**config.mk**
```make
export PLATFORM = asap7
export DESIGN_NAME = int_exec_pipe_unit
export DESIGN_NICKNAME = d
export VERILOG_FILES = /design/src/rtl/int_exec_pipe_unit.sv
export SDC_FILE = /design/constraint.sdc
export NUM_CORES = 1
export LEC_CHECK = 0
export ABC_AREA = 1
export BUFFER_PORTS_ARGS = -buffer_cell BUFx2_ASAP7_75t_R
export CAP_MARGIN = 25
export CORE_ASPECT_RATIO = 1.75
export CORE_MARGIN = 1
export CORE_UTILIZATION = 55
export CORNER = TC
export CTS_CLUSTER_DIAMETER = 5
export DETAILED_ROUTE_END_ITERATION = 8
export HOLD_SLACK_MARGIN = 15.0
export MAX_ROUTING_LAYER = M5
export PLACE_DENSITY_LB_ADDON = 0.15
export SLEW_MARGIN = 20
export SYNTH_ARGS = -nofsm -noshare
export SYNTH_HDL_FRONTEND = slang
export SYNTH_SLANG_ARGS = --single-unit
```
**constraint.sdc**
```tcl
# times in ps, capacitances in fF
create_clock -name clk -period 520 [get_ports clk]
set_input_delay 156 -clock clk [delete_from_list [all_inputs] [get_ports clk]]
set_output_delay 156 -clock clk [all_outputs]
set_load 2 [all_outputs]
```
**src/rtl/int_exec_pipe_unit.sv**
```systemverilog
// int_exec_pipe_unit: pipelined integer ALU/branch unit between the issue queue and the CDB.
// Entry and bus packing, MSB to LSB: {data[XLEN], tag[TAG_W], valid, branch, taken}.
module int_exec_pipe_unit #(
    parameter int XLEN           = 32,
    parameter int TAG_W          = 6,
    parameter int PIPE_DEPTH     = 2,
    parameter int OUT_FIFO_DEPTH = 3
) (
    input  logic                    clk,
    input  logic                    rst,
    input  logic                    issue_int,
    output logic                    int_ready,
    input  logic [6:0]              Opcode,
    input  logic [2:0]              Funct3,
    input  logic [6:0]              Funct7,
    input  logic [XLEN-1:0]         RS1,
    input  logic [XLEN-1:0]         RS2,
    input  logic [TAG_W-1:0]        RD_Tag,
    input  logic                    flush,
    output logic                    cdb_req,
    input  logic                    cdb_grant,
    output logic [XLEN+TAG_W+2:0]   cdb_int_unit
);
    localparam int EW = XLEN + TAG_W + 3;
    localparam int PW = (OUT_FIFO_DEPTH > 1) ? $clog2(OUT_FIFO_DEPTH) : 1;
    localparam int CW = $clog2(OUT_FIFO_DEPTH + 1);
    localparam int SW = $clog2(XLEN);
    localparam logic [6:0] OP_R = 7'b0110011;
    localparam logic [6:0] OP_B = 7'b1100011;

    logic                   is_branch;
    logic                   is_alt;
    logic                   taken;
    logic                   accept;
    logic                   pop;
    logic                   fifo_push;
    logic [SW-1:0]          shamt;
    logic [XLEN-1:0]        alu_res;
    logic signed [XLEN-1:0] sra_res;
    logic [EW-1:0]          new_entry;
    logic [EW-1:0]          fifo_din;
    logic [EW-1:0]          mem_q [OUT_FIFO_DEPTH];
    logic [PW-1:0]          wr_ptr_q;
    logic [PW-1:0]          rd_ptr_q;
    logic [CW-1:0]          cnt_q;
    logic [CW-1:0]          cnt_d;
    logic [CW-1:0]          occ_q;
    logic [CW-1:0]          occ_d;

    assign is_branch = (Opcode == OP_B);
    assign is_alt    = (Funct7 == 7'b0100000);
    assign shamt     = RS2[SW-1:0];
    assign sra_res   = $signed(RS1) >>> shamt;

    // occ is a credit count of everything accepted but not yet granted, so
    // int_ready never depends combinationally on cdb_grant.
    assign int_ready = (occ_q < CW'(OUT_FIFO_DEPTH));
    assign accept    = issue_int && int_ready && !flush;
    assign cdb_req   = (cnt_q != '0) && !flush;
    assign pop       = cdb_req && cdb_grant;

    // ALU: RV32I register/immediate operations selected by funct3; SUB only for R-type.
    always_comb begin
        alu_res = RS1 + RS2;
        case (Funct3)
            3'b000: alu_res = (Opcode == OP_R && is_alt) ? (RS1 - RS2) : (RS1 + RS2);
            3'b001: alu_res = RS1 << shamt;
            3'b010: alu_res = {{(XLEN-1){1'b0}}, ($signed(RS1) < $signed(RS2))};
            3'b011: alu_res = {{(XLEN-1){1'b0}}, (RS1 < RS2)};
            3'b100: alu_res = RS1 ^ RS2;
            3'b101: alu_res = is_alt ? sra_res : (RS1 >> shamt);
            3'b110: alu_res = RS1 | RS2;
            3'b111: alu_res = RS1 & RS2;
            default: alu_res = RS1 + RS2;
        endcase
    end

    // Branch condition comparators; the two reserved funct3 codes resolve not-taken.
    always_comb begin
        taken = 1'b0;
        case (Funct3)
            3'b000: taken = (RS1 == RS2);
            3'b001: taken = (RS1 != RS2);
            3'b100: taken = ($signed(RS1) < $signed(RS2));
            3'b101: taken = ($signed(RS1) >= $signed(RS2));
            3'b110: taken = (RS1 < RS2);
            3'b111: taken = (RS1 >= RS2);
            default: taken = 1'b0;
        endcase
    end

    assign new_entry = is_branch ? {{XLEN{1'b0}}, {TAG_W{1'b0}}, 1'b0, 1'b1, taken}
                                 : {alu_res, RD_Tag, 1'b1, 1'b0, 1'b0};

    generate
        if (PIPE_DEPTH == 1) begin : g_no_stage
            assign fifo_push = accept;
            assign fifo_din  = new_entry;
        end else begin : g_stage
            localparam int NS = PIPE_DEPTH - 1;
            logic [NS-1:0] vld_q;
            logic [EW-1:0] ent_q [NS];

            // Fixed-latency shift pipeline; only the valid bits need clearing.
            always_ff @(posedge clk) begin
                if (rst || flush) begin
                    vld_q <= '0;
                end else begin
                    vld_q[0] <= accept;
                    for (int i = 1; i < NS; i++) vld_q[i] <= vld_q[i-1];
                end
                ent_q[0] <= new_entry;
                for (int i = 1; i < NS; i++) ent_q[i] <= ent_q[i-1];
            end

            assign fifo_push = vld_q[NS-1];
            assign fifo_din  = ent_q[NS-1];
        end
    endgenerate

    // Next-state for FIFO fill level and credit count.
    always_comb begin
        cnt_d = cnt_q;
        occ_d = occ_q;
        if (fifo_push && !pop)      cnt_d = cnt_q + 1'b1;
        else if (!fifo_push && pop) cnt_d = cnt_q - 1'b1;
        if (accept && !pop)         occ_d = occ_q + 1'b1;
        else if (!accept && pop)    occ_d = occ_q - 1'b1;
    end

    // Output FIFO storage, pointers and counters; flush and reset both empty it.
    always_ff @(posedge clk) begin
        if (rst || flush) begin
            wr_ptr_q <= '0;
            rd_ptr_q <= '0;
            cnt_q    <= '0;
            occ_q    <= '0;
        end else begin
            if (fifo_push) begin
                mem_q[wr_ptr_q] <= fifo_din;
                wr_ptr_q <= (wr_ptr_q == PW'(OUT_FIFO_DEPTH - 1)) ? '0 : wr_ptr_q + 1'b1;
            end
            if (pop) begin
                rd_ptr_q <= (rd_ptr_q == PW'(OUT_FIFO_DEPTH - 1)) ? '0 : rd_ptr_q + 1'b1;
            end
            cnt_q <= cnt_d;
            occ_q <= occ_d;
        end
    end

    assign cdb_int_unit = pop ? mem_q[rd_ptr_q] : '0;

endmodule

```
### Yosys cells after proc, flatten, opt, wreduce, memory -nomap -nowiden

Memory sizes are Yosys's and may differ from the RTL's. A register that Yosys moved wholly into a read port is not among the register bits.
Index checks and enable logic that the tools add are counted.

* register bits after elaboration: 9
* bits in latches: 0
* bits in writable memories: 164
* bits in read-only memories: 0
* input port bits: 92
* output and inout bits: 43
* memories: 2

Memory list
* mem_q: words 3, width 41, rd ports 1, clocked after memory_dff 1, write ports 1, line 42 `logic [EW-1:0] mem_q [OUT_FIFO_DEPTH];`
* g_stage.ent_q: words 1, width 41, rd ports 1, clocked after memory_dff 0, write ports 1, line 102 `logic [EW-1:0] ent_q [NS];`

* $add $sub $neg: 8
* multipliers: 0
* divide/modulo/power cells: 0
* order comparisons: 5
* equal/unequal tests: 14
* shift operators: 3
* multiplexer cells: 17
* bitwise logic cells: 3
* reductions and logical operators: 18

Operators by type and width (number)
* $pmux W32 S8: 1
* $mux W41: 2
* $ge A32 B32 Y1: 2
* $lt A32 B32 Y1: 2
* $mux W32: 2
* $add A32 B32 Y32: 1
* $and A32 B32 Y32: 1
* $eq A32 B32 Y1: 1
* $ne A32 B32 Y1: 1
* $or A32 B32 Y32: 1
* $shl A32 B5 Y32: 1
* $shr A32 B5 Y32: 1
* $sshr A32 B5 Y32: 1
* $sub A32 B32 Y32: 1
* $xor A32 B32 Y32: 1
* $mux W2: 8
* $eq A7 B6 Y1 const B: 2
* $eq A3 B3 Y1 const B: 4
* $logic_and A1 B1 Y1: 9
* $add A2 B1 Y2 const B: 4
* $eq A7 B7 Y1 const B: 1
* $eq A3 B2 Y1 const B: 2
* $pmux W1 S6: 1
* $reduce_bool A2 Y1: 3
* other kinds (8): 15

### Depth between registers and ports, before layout

Gate-level depths: netlist (run 1).

* depth after elaboration: 7
* depth in mapped cells: 18
* mapped depth without buffers: 18

### Worst setup path before layout (run 1)

OpenSTA, ideal clock, no wires.

* kind: input-to-reg
* start point: in RS1[20]
* end point: mem g_stage.ent_q[0][0] (netlist bit)
* setup time: 21.6 ps
* arrival time: 518.7 ps
* slack: -20.3 ps
* stages: 18
* buffers on the path: 1
* cells stage by stage: BUFx2 > XOR2x2 > INVx2 > NAND2x1 > NOR2x1 > NAND2x1 > INVx1 > OAI21x1 > AOI21x1 > OA211x2 > AOI21x1 > FAx1 > INVx1 > AND3x1 > AO21x1 > AO21x1 > NOR3x1 > AOI21x1

* cells in the longest elaborated chain, start to end: 3

Ends and longest elaborated chain
* start: declaration: line 16 `input logic [XLEN-1:0] RS1,`
* $ge A32 B32 Y1 (tied with other cells): line 87 `3'b111: taken = (RS1 >= RS2);`
* $pmux W1 S6 *: line 81 `case (Funct3)`
* $mux W41 *: line 92 `assign new_entry = is_branch ? {{XLEN{1'b0}}, {TAG_W{1'b0}}, 1'b0, 1'b1, taken}`
* end: declaration: line 102

Every way passes the cells marked *; elsewhere a longest branch is shown, timed or not.

### Worst setup path in the final report (run 1)

* start point: in flush
* end point: out cdb_int_unit[16]

* cells in the longest elaborated chain, start to end: 4

Ends and longest elaborated chain
* start: declaration: line 19 `input logic flush,`
* $logic_not A1 Y1: line 59 `assign cdb_req = (cnt_q != '0) && !flush;`
* $logic_and A1 B1 Y1: line 59
* $logic_and A1 B1 Y1: line 60 `assign pop = cdb_req && cdb_grant;`
* $mux W41: line 151 `assign cdb_int_unit = pop ? mem_q[rd_ptr_q] : '0;`
* end: declaration: line 22 `output logic [XLEN+TAG_W+2:0] cdb_int_unit`

Every way passes these cells.

==> results of run 1 <==
[routing by layer]
metal  vias up  global-route usage [%]  wire length, um  share of wire, %
M7           -                       -                0                 0
M6           0                       -                0                 0
M5           0                    5.34              394               5.1
M4         199                    1.99              659               8.5
M3        1412                    40.2             4510                58
M2       11916                    29.0             2170                28
M1        8607                       -                -                 -
[kinds of logic (layout without fill, tap and decap cells)]
kind of cell / after synthesis / count (layout)
xor gates and xnor gates: 37 / 37
and+or+nand+nor: 872 / 872
AOI/OAI and AO/OA: 973 / 973
buffers and inverters: 392 / 644
DFF: 175 / 175
adders and majority gates: 7 / 7
[flip-flops by register name, summed over array words and instances, names as in the netlist, named ones only]
register	count
g_stage.ent_q	41
occ_q	2
fifo_push	1
mem_q	123
wr_ptr_q	2
rd_ptr_q	2
cnt_q	2
[where the power goes]
group,total [mW],switching [mW],internal [mW]
combinational,0.569,0.322,0.247
clock,0.439,0.198,0.241
sequential,0.492,0.0259,0.466
[cell usage in the layout (no fill, tap or decap), types with 5 or more instances in the layout]
master      n
BUFx16f    16
AO32x1      5
NOR3x1     11
OR2x2      21
BUFx2     134
AND3x1     48
OAI21x1   183
INVx1     230
AND2x2    143
OA211x2    17
NAND2x1   214
NOR2x1    382
XNOR2x2    18
INVx8       5
AO221x1     8
DFFHQNx1  174
XOR2x2     19
AOI211x1    6
AO21x1    361
BUFx6f     23
OR3x1      18
OA21x2    124
NAND3x1    11
BUFx3     210
NAND2x2    12
OAI22x1     5
AOI22x1     9
NOR2x2      5
AOI21x1   247
INVx2      10
[layout make-up]
| cell class | count | area share [%] |
|---|---|---|
| repair buffers | 368 | 10.7 |
| inverters | 244 | 3.70 |
| clock buffers | 17 | 1.79 |
| well taps | 212 | 2.08 |
| flip-flops and latches | 175 | 17.2 |
| multi-input cells | 1889 | 63.6 |
| clock inverters | 15 | 0.983 |
[stage by stage]
step | worst slack [ps] | utilization (%) | cells | area, um2
final | 30.0 | 63.1 | 2920 | 297
after detailed placement | -20.7 | 61.4 | 2888 | 288
after floorplan | -6.20 | - | 2456 | 262
after global placement | -15.3 | 61.4 | 2888 | 288
after global routing | 26.7 | 63.1 | 2920 | 297
after CTS | 39.7 | 63.1 | 2920 | 297
[worst max-delay path: stages]
cell	delay [ps]
BUFx2	21
AOI21x1	16
AND2x2	25
BUFx6f	34
OA21x2	36
BUFx2	22
[how the worst max path moves through the flow]
stage / endpoint / slack (ps) / from
after floorplan: g_stage.ent_q[0][0] / -6 / RS1[20]
after global placement: g_stage.ent_q[0][0] / -15 / RS2[11]
after detailed placement: g_stage.ent_q[0][0] / -21 / RS2[11]
after CTS: cdb_int_unit[16] / 40 / flush
after global routing: cdb_int_unit[14] / 27 / flush
final: cdb_int_unit[16] / 30 / flush
==> results.py, run 1 <==
metrics = {
    "status": {
        "status": "completed",
    },
    "final_layout": {
        "nets": 2790,
        "multiInputGateArea_um2": 189,
        "drive_above_1_share_pct": 28.9,
        "n_antenna_cell": 0,
        "fillCellCount": 2802,
        "seqCellArea_um2": 51.0,
        "syn_to_final_growth_pct": 13.5,
    },
    "global_routing": {
        "track_usage_pct": 21.0,
        "grt_pass1_wl_mm": 11.5,
        "grt_overflow_total": 0,
        "grt_max_degree": 72,
        "grt_pass1_vias": 20582,
    },
    "worst_setup_path": {
        "r2r_cells": 6,
        "timing.rr.end": "mem_q[1][6]",
        "start_kind": "input port",
        "cp.required_ps": 364,
        "r2r_start": "fifo_push",
        "critical_path.endpoint_type": "output pin",
        "crit_arrival_ps": 334,
        "cp_max_fo": 49,
        "critical_path_class": "input port to output pin",
        "r2r_setup_slack_ps": 211,
    },
    "floorplan": {
        "die-area_um2": 570,
        "start_util_pct": 55.7,
        "die_y_um": 30.8,
        "ioPinCount": 135,
        "core_um2": 470,
        "fp-row-count": 106,
        "die_x_um": 18.5,
    },
    "yosys": {
        "synth_cell_type_count": 41,
        "ys_ff_latch": 175,
        "synthFlopType": "DFFHQNx1",
        "yosysMostFrequentCell": "NOR2x1",
        "synth-warning-count": 1,
        "avgSynthCellArea_um2": 0.106,
        "syn-cell-area_um2": 261,
        "syn_nets": 2551,
        "synth-xor-area-share_pct": 2.27,
        "synth.top_cell.area_share_pct": 19.5,
        "synthTopCellsByArea": "DFFHQNx1 (20%), NOR2x1 (13%), AO21x1 (12%)",
        "synth_comb_area_leader": "compound AO/OA/AOI/OAI gates",
        "yosys.area_share.simple_pct": 30.1,
        "synth_compound_area_share_pct": 39.2,
        "synthTopCellsByCount": "NOR2x1 (383), AO21x1 (361), AOI21x1 (247)",
        "synth_adder_area_share_pct": 0.435,
        "async_flop_share_pct": 0,
        "yosysSeqAreaShare_pct": 19.5,
        "synth_top_area_cell": "DFFHQNx1",
        "synth_cells": 2456,
    },
    "power_and_ir_drop": {
        "finalPower_mw": 1.50,
        "peakVddDrop_mv": 5.31,
        "power_density_nw_per_um2": 5060,
        "leakagePower_nw": 261,
    },
    "detailed_routing": {
        "drtAntennaViolNets": 0,
        "route.detailed.drc": 0,
        "dr.pass1.iters": 4,
        "vias": 22134,
        "vias_per_cell": 7.58,
        "drt_iter0_markers": 398,
        "drt_wl_total_mm": 7.73,
        "wl_per_cell_um": 2.65,
    },
    "hold_path": {
        "min_from": "g_stage.ent_q[0][12]",
        "hold_path.class": "flop to flop",
        "min_path_cells": 2,
        "min_to": "mem_q[2][12]",
    },
    "clock_tree": {
        "clkSinkCount": 175,
        "post-cts-setup-buffer-count": 0,
        "cts_root_buf": "BUFx8",
        "htreeDepth": 4,
        "clock_path_buffers": 2,
        "clk_pin_slew_ps": 15,
        "holdBufCountCts": 0,
        "cts_resized": 0,
        "tritoncts": "done",
        "clk_latency_ps": 81,
        "numCtsBuffers": 17,
    },
    "timing": {
        "tns_ps": 0,
        "rsz0062_at_grt": "false",
        "post-route-min-period_ps": 490,
        "relSlewSlack_pct": 21.7,
        "final-setup-viol-count": 0,
        "fin_worst_skew_ps": 8.69,
        "finalHoldViolCount": 0,
        "hold_slack_ps": 61.8,
        "fmax_mhz": 2040,
        "worstMarginPinSlew_ps": 251,
        "drv_slew": 0,
        "period_share_pct": 94.2,
    },
    "job": {
        "cap_violations": 0,
    },
    "place": {
        "routabilityCongestion": 0.724,
        "port_buffers": 134,
        "hpwl_mm": 6.52,
    },
}
(Power assumes the default switching activity.)
==> run 2, diff against run 1 <==
--- a/config.mk
+++ b/config.mk
@@ -17,6 +17,7 @@
 export HOLD_SLACK_MARGIN = 15.0
 export MAX_ROUTING_LAYER = M5
 export PLACE_DENSITY_LB_ADDON = 0.15
+export REMOVE_ABC_BUFFERS = 1
 export SLEW_MARGIN = 20
 export SYNTH_ARGS = -nofsm -noshare
 export SYNTH_HDL_FRONTEND = slang
==> run 2 against run 1 <==
Against the previous run:
- cell count rose by 0.34%
- count of clock-buffer cells in the layout grew 3
- via count up 1.2%
- fmax is 2.1% higher
- critical path depth increased by 12
- first-iteration DRC count rose by 12%
- critical endpoint is now g_stage.ent_q[0][9]
==> results.py, run 2 (synthesis results as in run 1) <==
metrics = {
    "hold_path": {
        "min_path_cells": 2,
        "hold_path.class": "flop to flop",
        "min_to": "mem_q[0][27]",
        "min_from": "g_stage.ent_q[0][27]",
    },
    "detailed_routing": {
        "drt_wl_total_mm": 7.78,
        "drtAntennaViolNets": 0,
        "dr.pass1.iters": 4,
        "vias_per_cell": 7.64,
        "wl_per_cell_um": 2.65,
        "drt_iter0_markers": 447,
        "route.detailed.drc": 0,
        "vias": 22398,
    },
    "power_and_ir_drop": {
        "power_density_nw_per_um2": 5110,
        "peakVddDrop_mv": 6.48,
        "leakagePower_nw": 261,
    },
    "job": {
        "cap_violations": 0,
    },
    "global_routing": {
        "track_usage_pct": 21.1,
        "grt_overflow_total": 0,
        "grt_max_degree": 71,
        "grt_pass1_wl_mm": 11.5,
        "grt_pass1_vias": 20629,
    },
    "clock_tree": {
        "clk_latency_ps": 80,
        "htreeDepth": 4,
        "clk_pin_slew_ps": 15,
        "cts_root_buf": "BUFx8",
        "cts_resized": 0,
        "clock_path_buffers": 2,
        "numCtsBuffers": 17,
        "tritoncts": "done",
        "clkSinkCount": 175,
        "post-cts-setup-buffer-count": 0,
        "holdBufCountCts": 0,
    },
    "worst_setup_path": {
        "r2r_setup_slack_ps": 238,
        "critical_path_class": "input port to flop",
        "r2r_start": "fifo_push",
        "start_kind": "input port",
        "critical_path.endpoint_type": "flop",
        "cp.required_ps": 587,
        "timing.rr.end": "mem_q[2][36]",
        "cp_max_fo": 6,
        "crit_arrival_ps": 546,
        "r2r_cells": 6,
    },
    "status": {
        "status": "completed",
    },
    "timing": {
        "fin_worst_skew_ps": 8.10,
        "final-setup-viol-count": 0,
        "finalHoldViolCount": 0,
        "fmax_mhz": 2080,
        "period_share_pct": 92.3,
        "worstMarginPinSlew_ps": 198,
        "drv_slew": 0,
        "rsz0062_at_grt": "false",
        "post-route-min-period_ps": 480,
        "relSlewSlack_pct": 38.2,
    },
    "floorplan": {
        "start_util_pct": 55.7,
        "die_x_um": 18.5,
        "die-area_um2": 570,
        "fp-row-count": 106,
        "core_um2": 470,
        "ioPinCount": 135,
        "die_y_um": 30.8,
    },
    "place": {
        "hpwl_mm": 6.65,
        "place_inst": 2898,
        "routabilityCongestion": 0.936,
        "port_buffers": 134,
    },
    "final_layout": {
        "final_cell_count_no_fill": 2930,
        "final_common_cell": "NOR2x1",
        "mostFrequentLayoutCells": "NOR2x1 (383), AO21x1 (361), AOI21x1 (247)",
        "largest_reg_flops": 123,
        "n_antenna_cell": 0,
        "biggestRegsByFlops": "mem_q x123, g_stage.ent_q x41",
        "fin_util_pct": 63.3,
        "fillCellCount": 2815,
        "nets": 2800,
        "drive_above_1_share_pct": 28.9,
        "syn_to_final_growth_pct": 13.7,
        "top_register": "mem_q",
    },
}
## run 2: cell count changes in the layout (fill, tap and decap cells not counted), sizes merged
cell	before	now
INV	254	252
CKINVDC	5	4
BUF	385	398
## run 2: worst max path at each step
stage | startpoint | end | slack [ps] | depth (start not counted)
after floorplan | flop | cdb_int_unit[0] | -151 | 4
after global placement | RS2[4] | g_stage.ent_q[0][0] | -25 | 18
after detailed placement | RS2[4] | g_stage.ent_q[0][9] | -27 | 18
after CTS | flush | cdb_int_unit[9] | 41 | 6
after global routing | RS2[4] | g_stage.ent_q[0][9] | 31 | 18
final | RS2[4] | g_stage.ent_q[0][9] | 40 | 18
## run 2: per-layer routing
| metal | up-vias | wire, um | global-route usage, % |
|---|---|---|---|
| M7 | - | 0 | - |
| M4 | 271 | 649 | 2.09 |
| M1 | 8628 | - | - |
| M6 | 0 | 0 | - |
| M5 | 0 | 582 | 7.69 |
| M2 | 12059 | 2240 | 29.9 |
| M3 | 1440 | 4310 | 38.1 |
## run 2: layout make-up
cell class                 count  area [um2]  share of cell area (%)
clock inverter                12        2.25                   0.755
tap                          212        6.18                    2.08
timing repair buffer         378        32.5                    10.9
multi-input combinational   1889         188                    63.3
sequential                   175        51.0                    17.2
clock buffer                  20        6.07                    2.04
inverter                     244        10.9                    3.68
## run 2: where the power goes
group	internal, mW	switching (mW)	total (mW)
Combinational	0.250	0.325	0.575
Clock	0.265	0.187	0.452
Sequential	0.466	0.0260	0.492
Total	0.981	0.538	1.52
## run 2: critical path: stages
cell,delay [ps]
BUFx2,26
BUFx3,27
INVx2,11
NOR2x1,12
AOI21x1,19
AOI21x1,20
AOI21x1,23
OAI21x1,19
AOI21x1,21
OA211x2,32
AOI21x1,12
FAx1,31
INVx1,18
OA211x2,34
AO21x1,22
OR3x1,29
AOI21x1,15
AOI21x1,11
## run 2: stage by stage
step	setup TNS (ps)	total power, mW	worst slack, ps	area [um2]	hold WS [ps]
finish	0	1.52	40.1	297	61.0
global route	0	1.56	31.3	297	64.3
CTS	0	1.52	41.0	297	59.9
detailed placement	-54.5	1.07	-26.5	289	67.7
global placement	-49.0	1.06	-25.0	289	66.8
floorplan	-13097	0.917	-151	250	66.3
==> run 3, diff against run 2 <==
--- a/config.mk
+++ b/config.mk
@@ -17,8 +17,8 @@
 export HOLD_SLACK_MARGIN = 15.0
 export MAX_ROUTING_LAYER = M5
 export PLACE_DENSITY_LB_ADDON = 0.15
-export REMOVE_ABC_BUFFERS = 1
 export SLEW_MARGIN = 20
 export SYNTH_ARGS = -nofsm -noshare
 export SYNTH_HDL_FRONTEND = slang
 export SYNTH_SLANG_ARGS = --single-unit
+export TNS_END_PERCENT = 30
==> run 3 against run 2 <==
Against the previous run:
- combinational power increased by 0.9%
- clock skew increased by 1.7 ps
- critical path depth decreased by 12
- sequential power about the same
- final area increased by 0.35%
- sequential cell count unchanged
- global-route usage increased by 1.1 points
- clock power increased by 6.4%
- largest cell class unchanged
==> results.py, run 3 (synthesis results as in run 1) <==
metrics = {
    "status": {
        "status": "completed",
    },
    "worst_setup_path": {
        "r2r_setup_slack_ps": 216,
        "critical_path_class": "input port to output pin",
        "cp.required_ps": 364,
        "start_kind": "input port",
        "critical_path.endpoint_type": "output pin",
        "r2r_start": "fifo_push",
        "crit_arrival_ps": 333,
        "cp_max_fo": 49,
        "timing.rr.end": "mem_q[2][18]",
        "r2r_cells": 6,
    },
    "final_layout": {
        "drive_above_1_share_pct": 29.2,
        "nets": 2806,
        "syn_to_final_growth_pct": 14.1,
        "top_register": "mem_q",
        "biggestRegsByFlops": "mem_q x123, g_stage.ent_q x41",
        "final_cell_count_no_fill": 2936,
        "n_antenna_cell": 0,
        "fillCellCount": 2685,
        "mostFrequentLayoutCells": "NOR2x1 (382), AO21x1 (361), AOI21x1 (247)",
        "largest_reg_flops": 123,
        "final_common_cell": "NOR2x1",
        "finish.instance_area_um2": 298,
    },
    "timing": {
        "drv_slew": 0,
        "period_share_pct": 94.1,
        "relSlewSlack_pct": 36.2,
        "rsz0062_at_grt": "false",
        "finalHoldViolCount": 0,
        "fin_worst_skew_ps": 9.77,
        "worst_slack_ps": 30.8,
        "hold_slack_ps": 61.6,
        "fmax_mhz": 2040,
        "post-route-min-period_ps": 489,
        "final-setup-viol-count": 0,
        "worstMarginPinSlew_ps": 204,
    },
    "clock_tree": {
        "clk_latency_ps": 82,
        "post-cts-setup-buffer-count": 0,
        "cts_root_buf": "BUFx8",
        "clk_pin_slew_ps": 14,
        "numCtsBuffers": 17,
        "clkSinkCount": 175,
        "holdBufCountCts": 0,
        "cts_resized": 0,
        "clock_path_buffers": 2,
        "tritoncts": "done",
        "htreeDepth": 4,
    },
    "hold_path": {
        "min_from": "g_stage.ent_q[0][22]",
        "min_to": "mem_q[0][22]",
        "min_path_cells": 2,
        "hold_path.class": "flop to flop",
    },
    "place": {
        "port_buffers": 134,
        "preCtsSetupSlack_ps": -15.9,
        "routabilityCongestion": 0.785,
        "hpwl_mm": 6.89,
        "placed_area_um2": 290,
        "place_inst": 2904,
    },
    "global_routing": {
        "grt_max_degree": 70,
        "grt_pass1_vias": 20382,
        "track_usage_pct": 22.2,
        "grt_pass1_wl_mm": 11.9,
        "grt_overflow_total": 0,
    },
    "power_and_ir_drop": {
        "leakagePower_nw": 263,
        "peakVddDrop_mv": 5.39,
        "power_density_nw_per_um2": 5210,
        "finalPower_mw": 1.55,
    },
    "floorplan": {
        "die-area_um2": 570,
        "die_y_um": 30.8,
        "ioPinCount": 135,
        "core_um2": 470,
        "start_util_pct": 55.7,
        "fp-row-count": 106,
        "die_x_um": 18.5,
    },
    "detailed_routing": {
        "drt_iter0_markers": 455,
        "vias_per_cell": 7.61,
        "wl_per_cell_um": 2.80,
        "route.detailed.drc": 0,
        "drtAntennaViolNets": 0,
        "drt_wl_total_mm": 8.23,
        "dr.pass1.iters": 5,
        "vias": 22343,
    },
    "job": {
        "cap_violations": 0,
    },
}
run 3: where the power goes:
part	total [mW]	internal, mW	switching [mW]
clock	0.481	0.305	0.177
combinational	0.580	0.251	0.329
sequential	0.492	0.466	0.0258
run 3: critical path, stage by stage:
cell,delay (ps)
BUFx2,21
AOI21x1,17
AND2x2,25
BUFx10,29
OA21x2,35
BUFx2,21
run 3: cell type report:
| class | count | area (um2) | share of cell area [%] |
|---|---|---|---|
| clock buffers | 23 | 7.14 | 2.40 |
| clock inverters | 9 | 1.55 | 0.518 |
| inverters | 244 | 11.0 | 3.68 |
| multi-input cells | 1889 | 188 | 63.2 |
| flip-flops and latches | 175 | 51.0 | 17.1 |
| well taps | 212 | 6.18 | 2.07 |
| repair buffers | 384 | 32.9 | 11.0 |
run 3: per-stage QoR:
step | TNS, ps | utilization, %
global route | 0 | 63.5
global placement | -20.0 | 61.6
CTS | 0 | 63.5
detailed placement | -28.9 | 61.6
floorplan | -14.8 | -
finish | 0 | 63.5
run 3: layer usage:
| metal | global-route usage [%] | up-vias | wire, um |
|---|---|---|---|
| M7 | - | - | 0 |
| M3 | 37.2 | 1450 | 4260 |
| M4 | 2.86 | 274 | 685 |
| M2 | 31.0 | 11980 | 2380 |
| M6 | - | 0 | 0 |
| M5 | 11.9 | 0 | 901 |
| M1 | - | 8639 | - |
run 3: worst max path at each step:
| stage | start | end | slack [ps] | cells past startpoint |
|---|---|---|---|---|
| global placement | RS1[18] | g_stage.ent_q[0][9] | -11 | 19 |
| floorplan | RS1[13] | g_stage.ent_q[0][0] | -10 | 17 |
| finish | flush | cdb_int_unit[14] | 31 | 6 |
| detailed placement | RS1[18] | g_stage.ent_q[0][9] | -16 | 19 |
| global route | flop | cdb_int_unit[11] | 27 | 4 |
| CTS | flush | cdb_int_unit[16] | 41 | 6 |
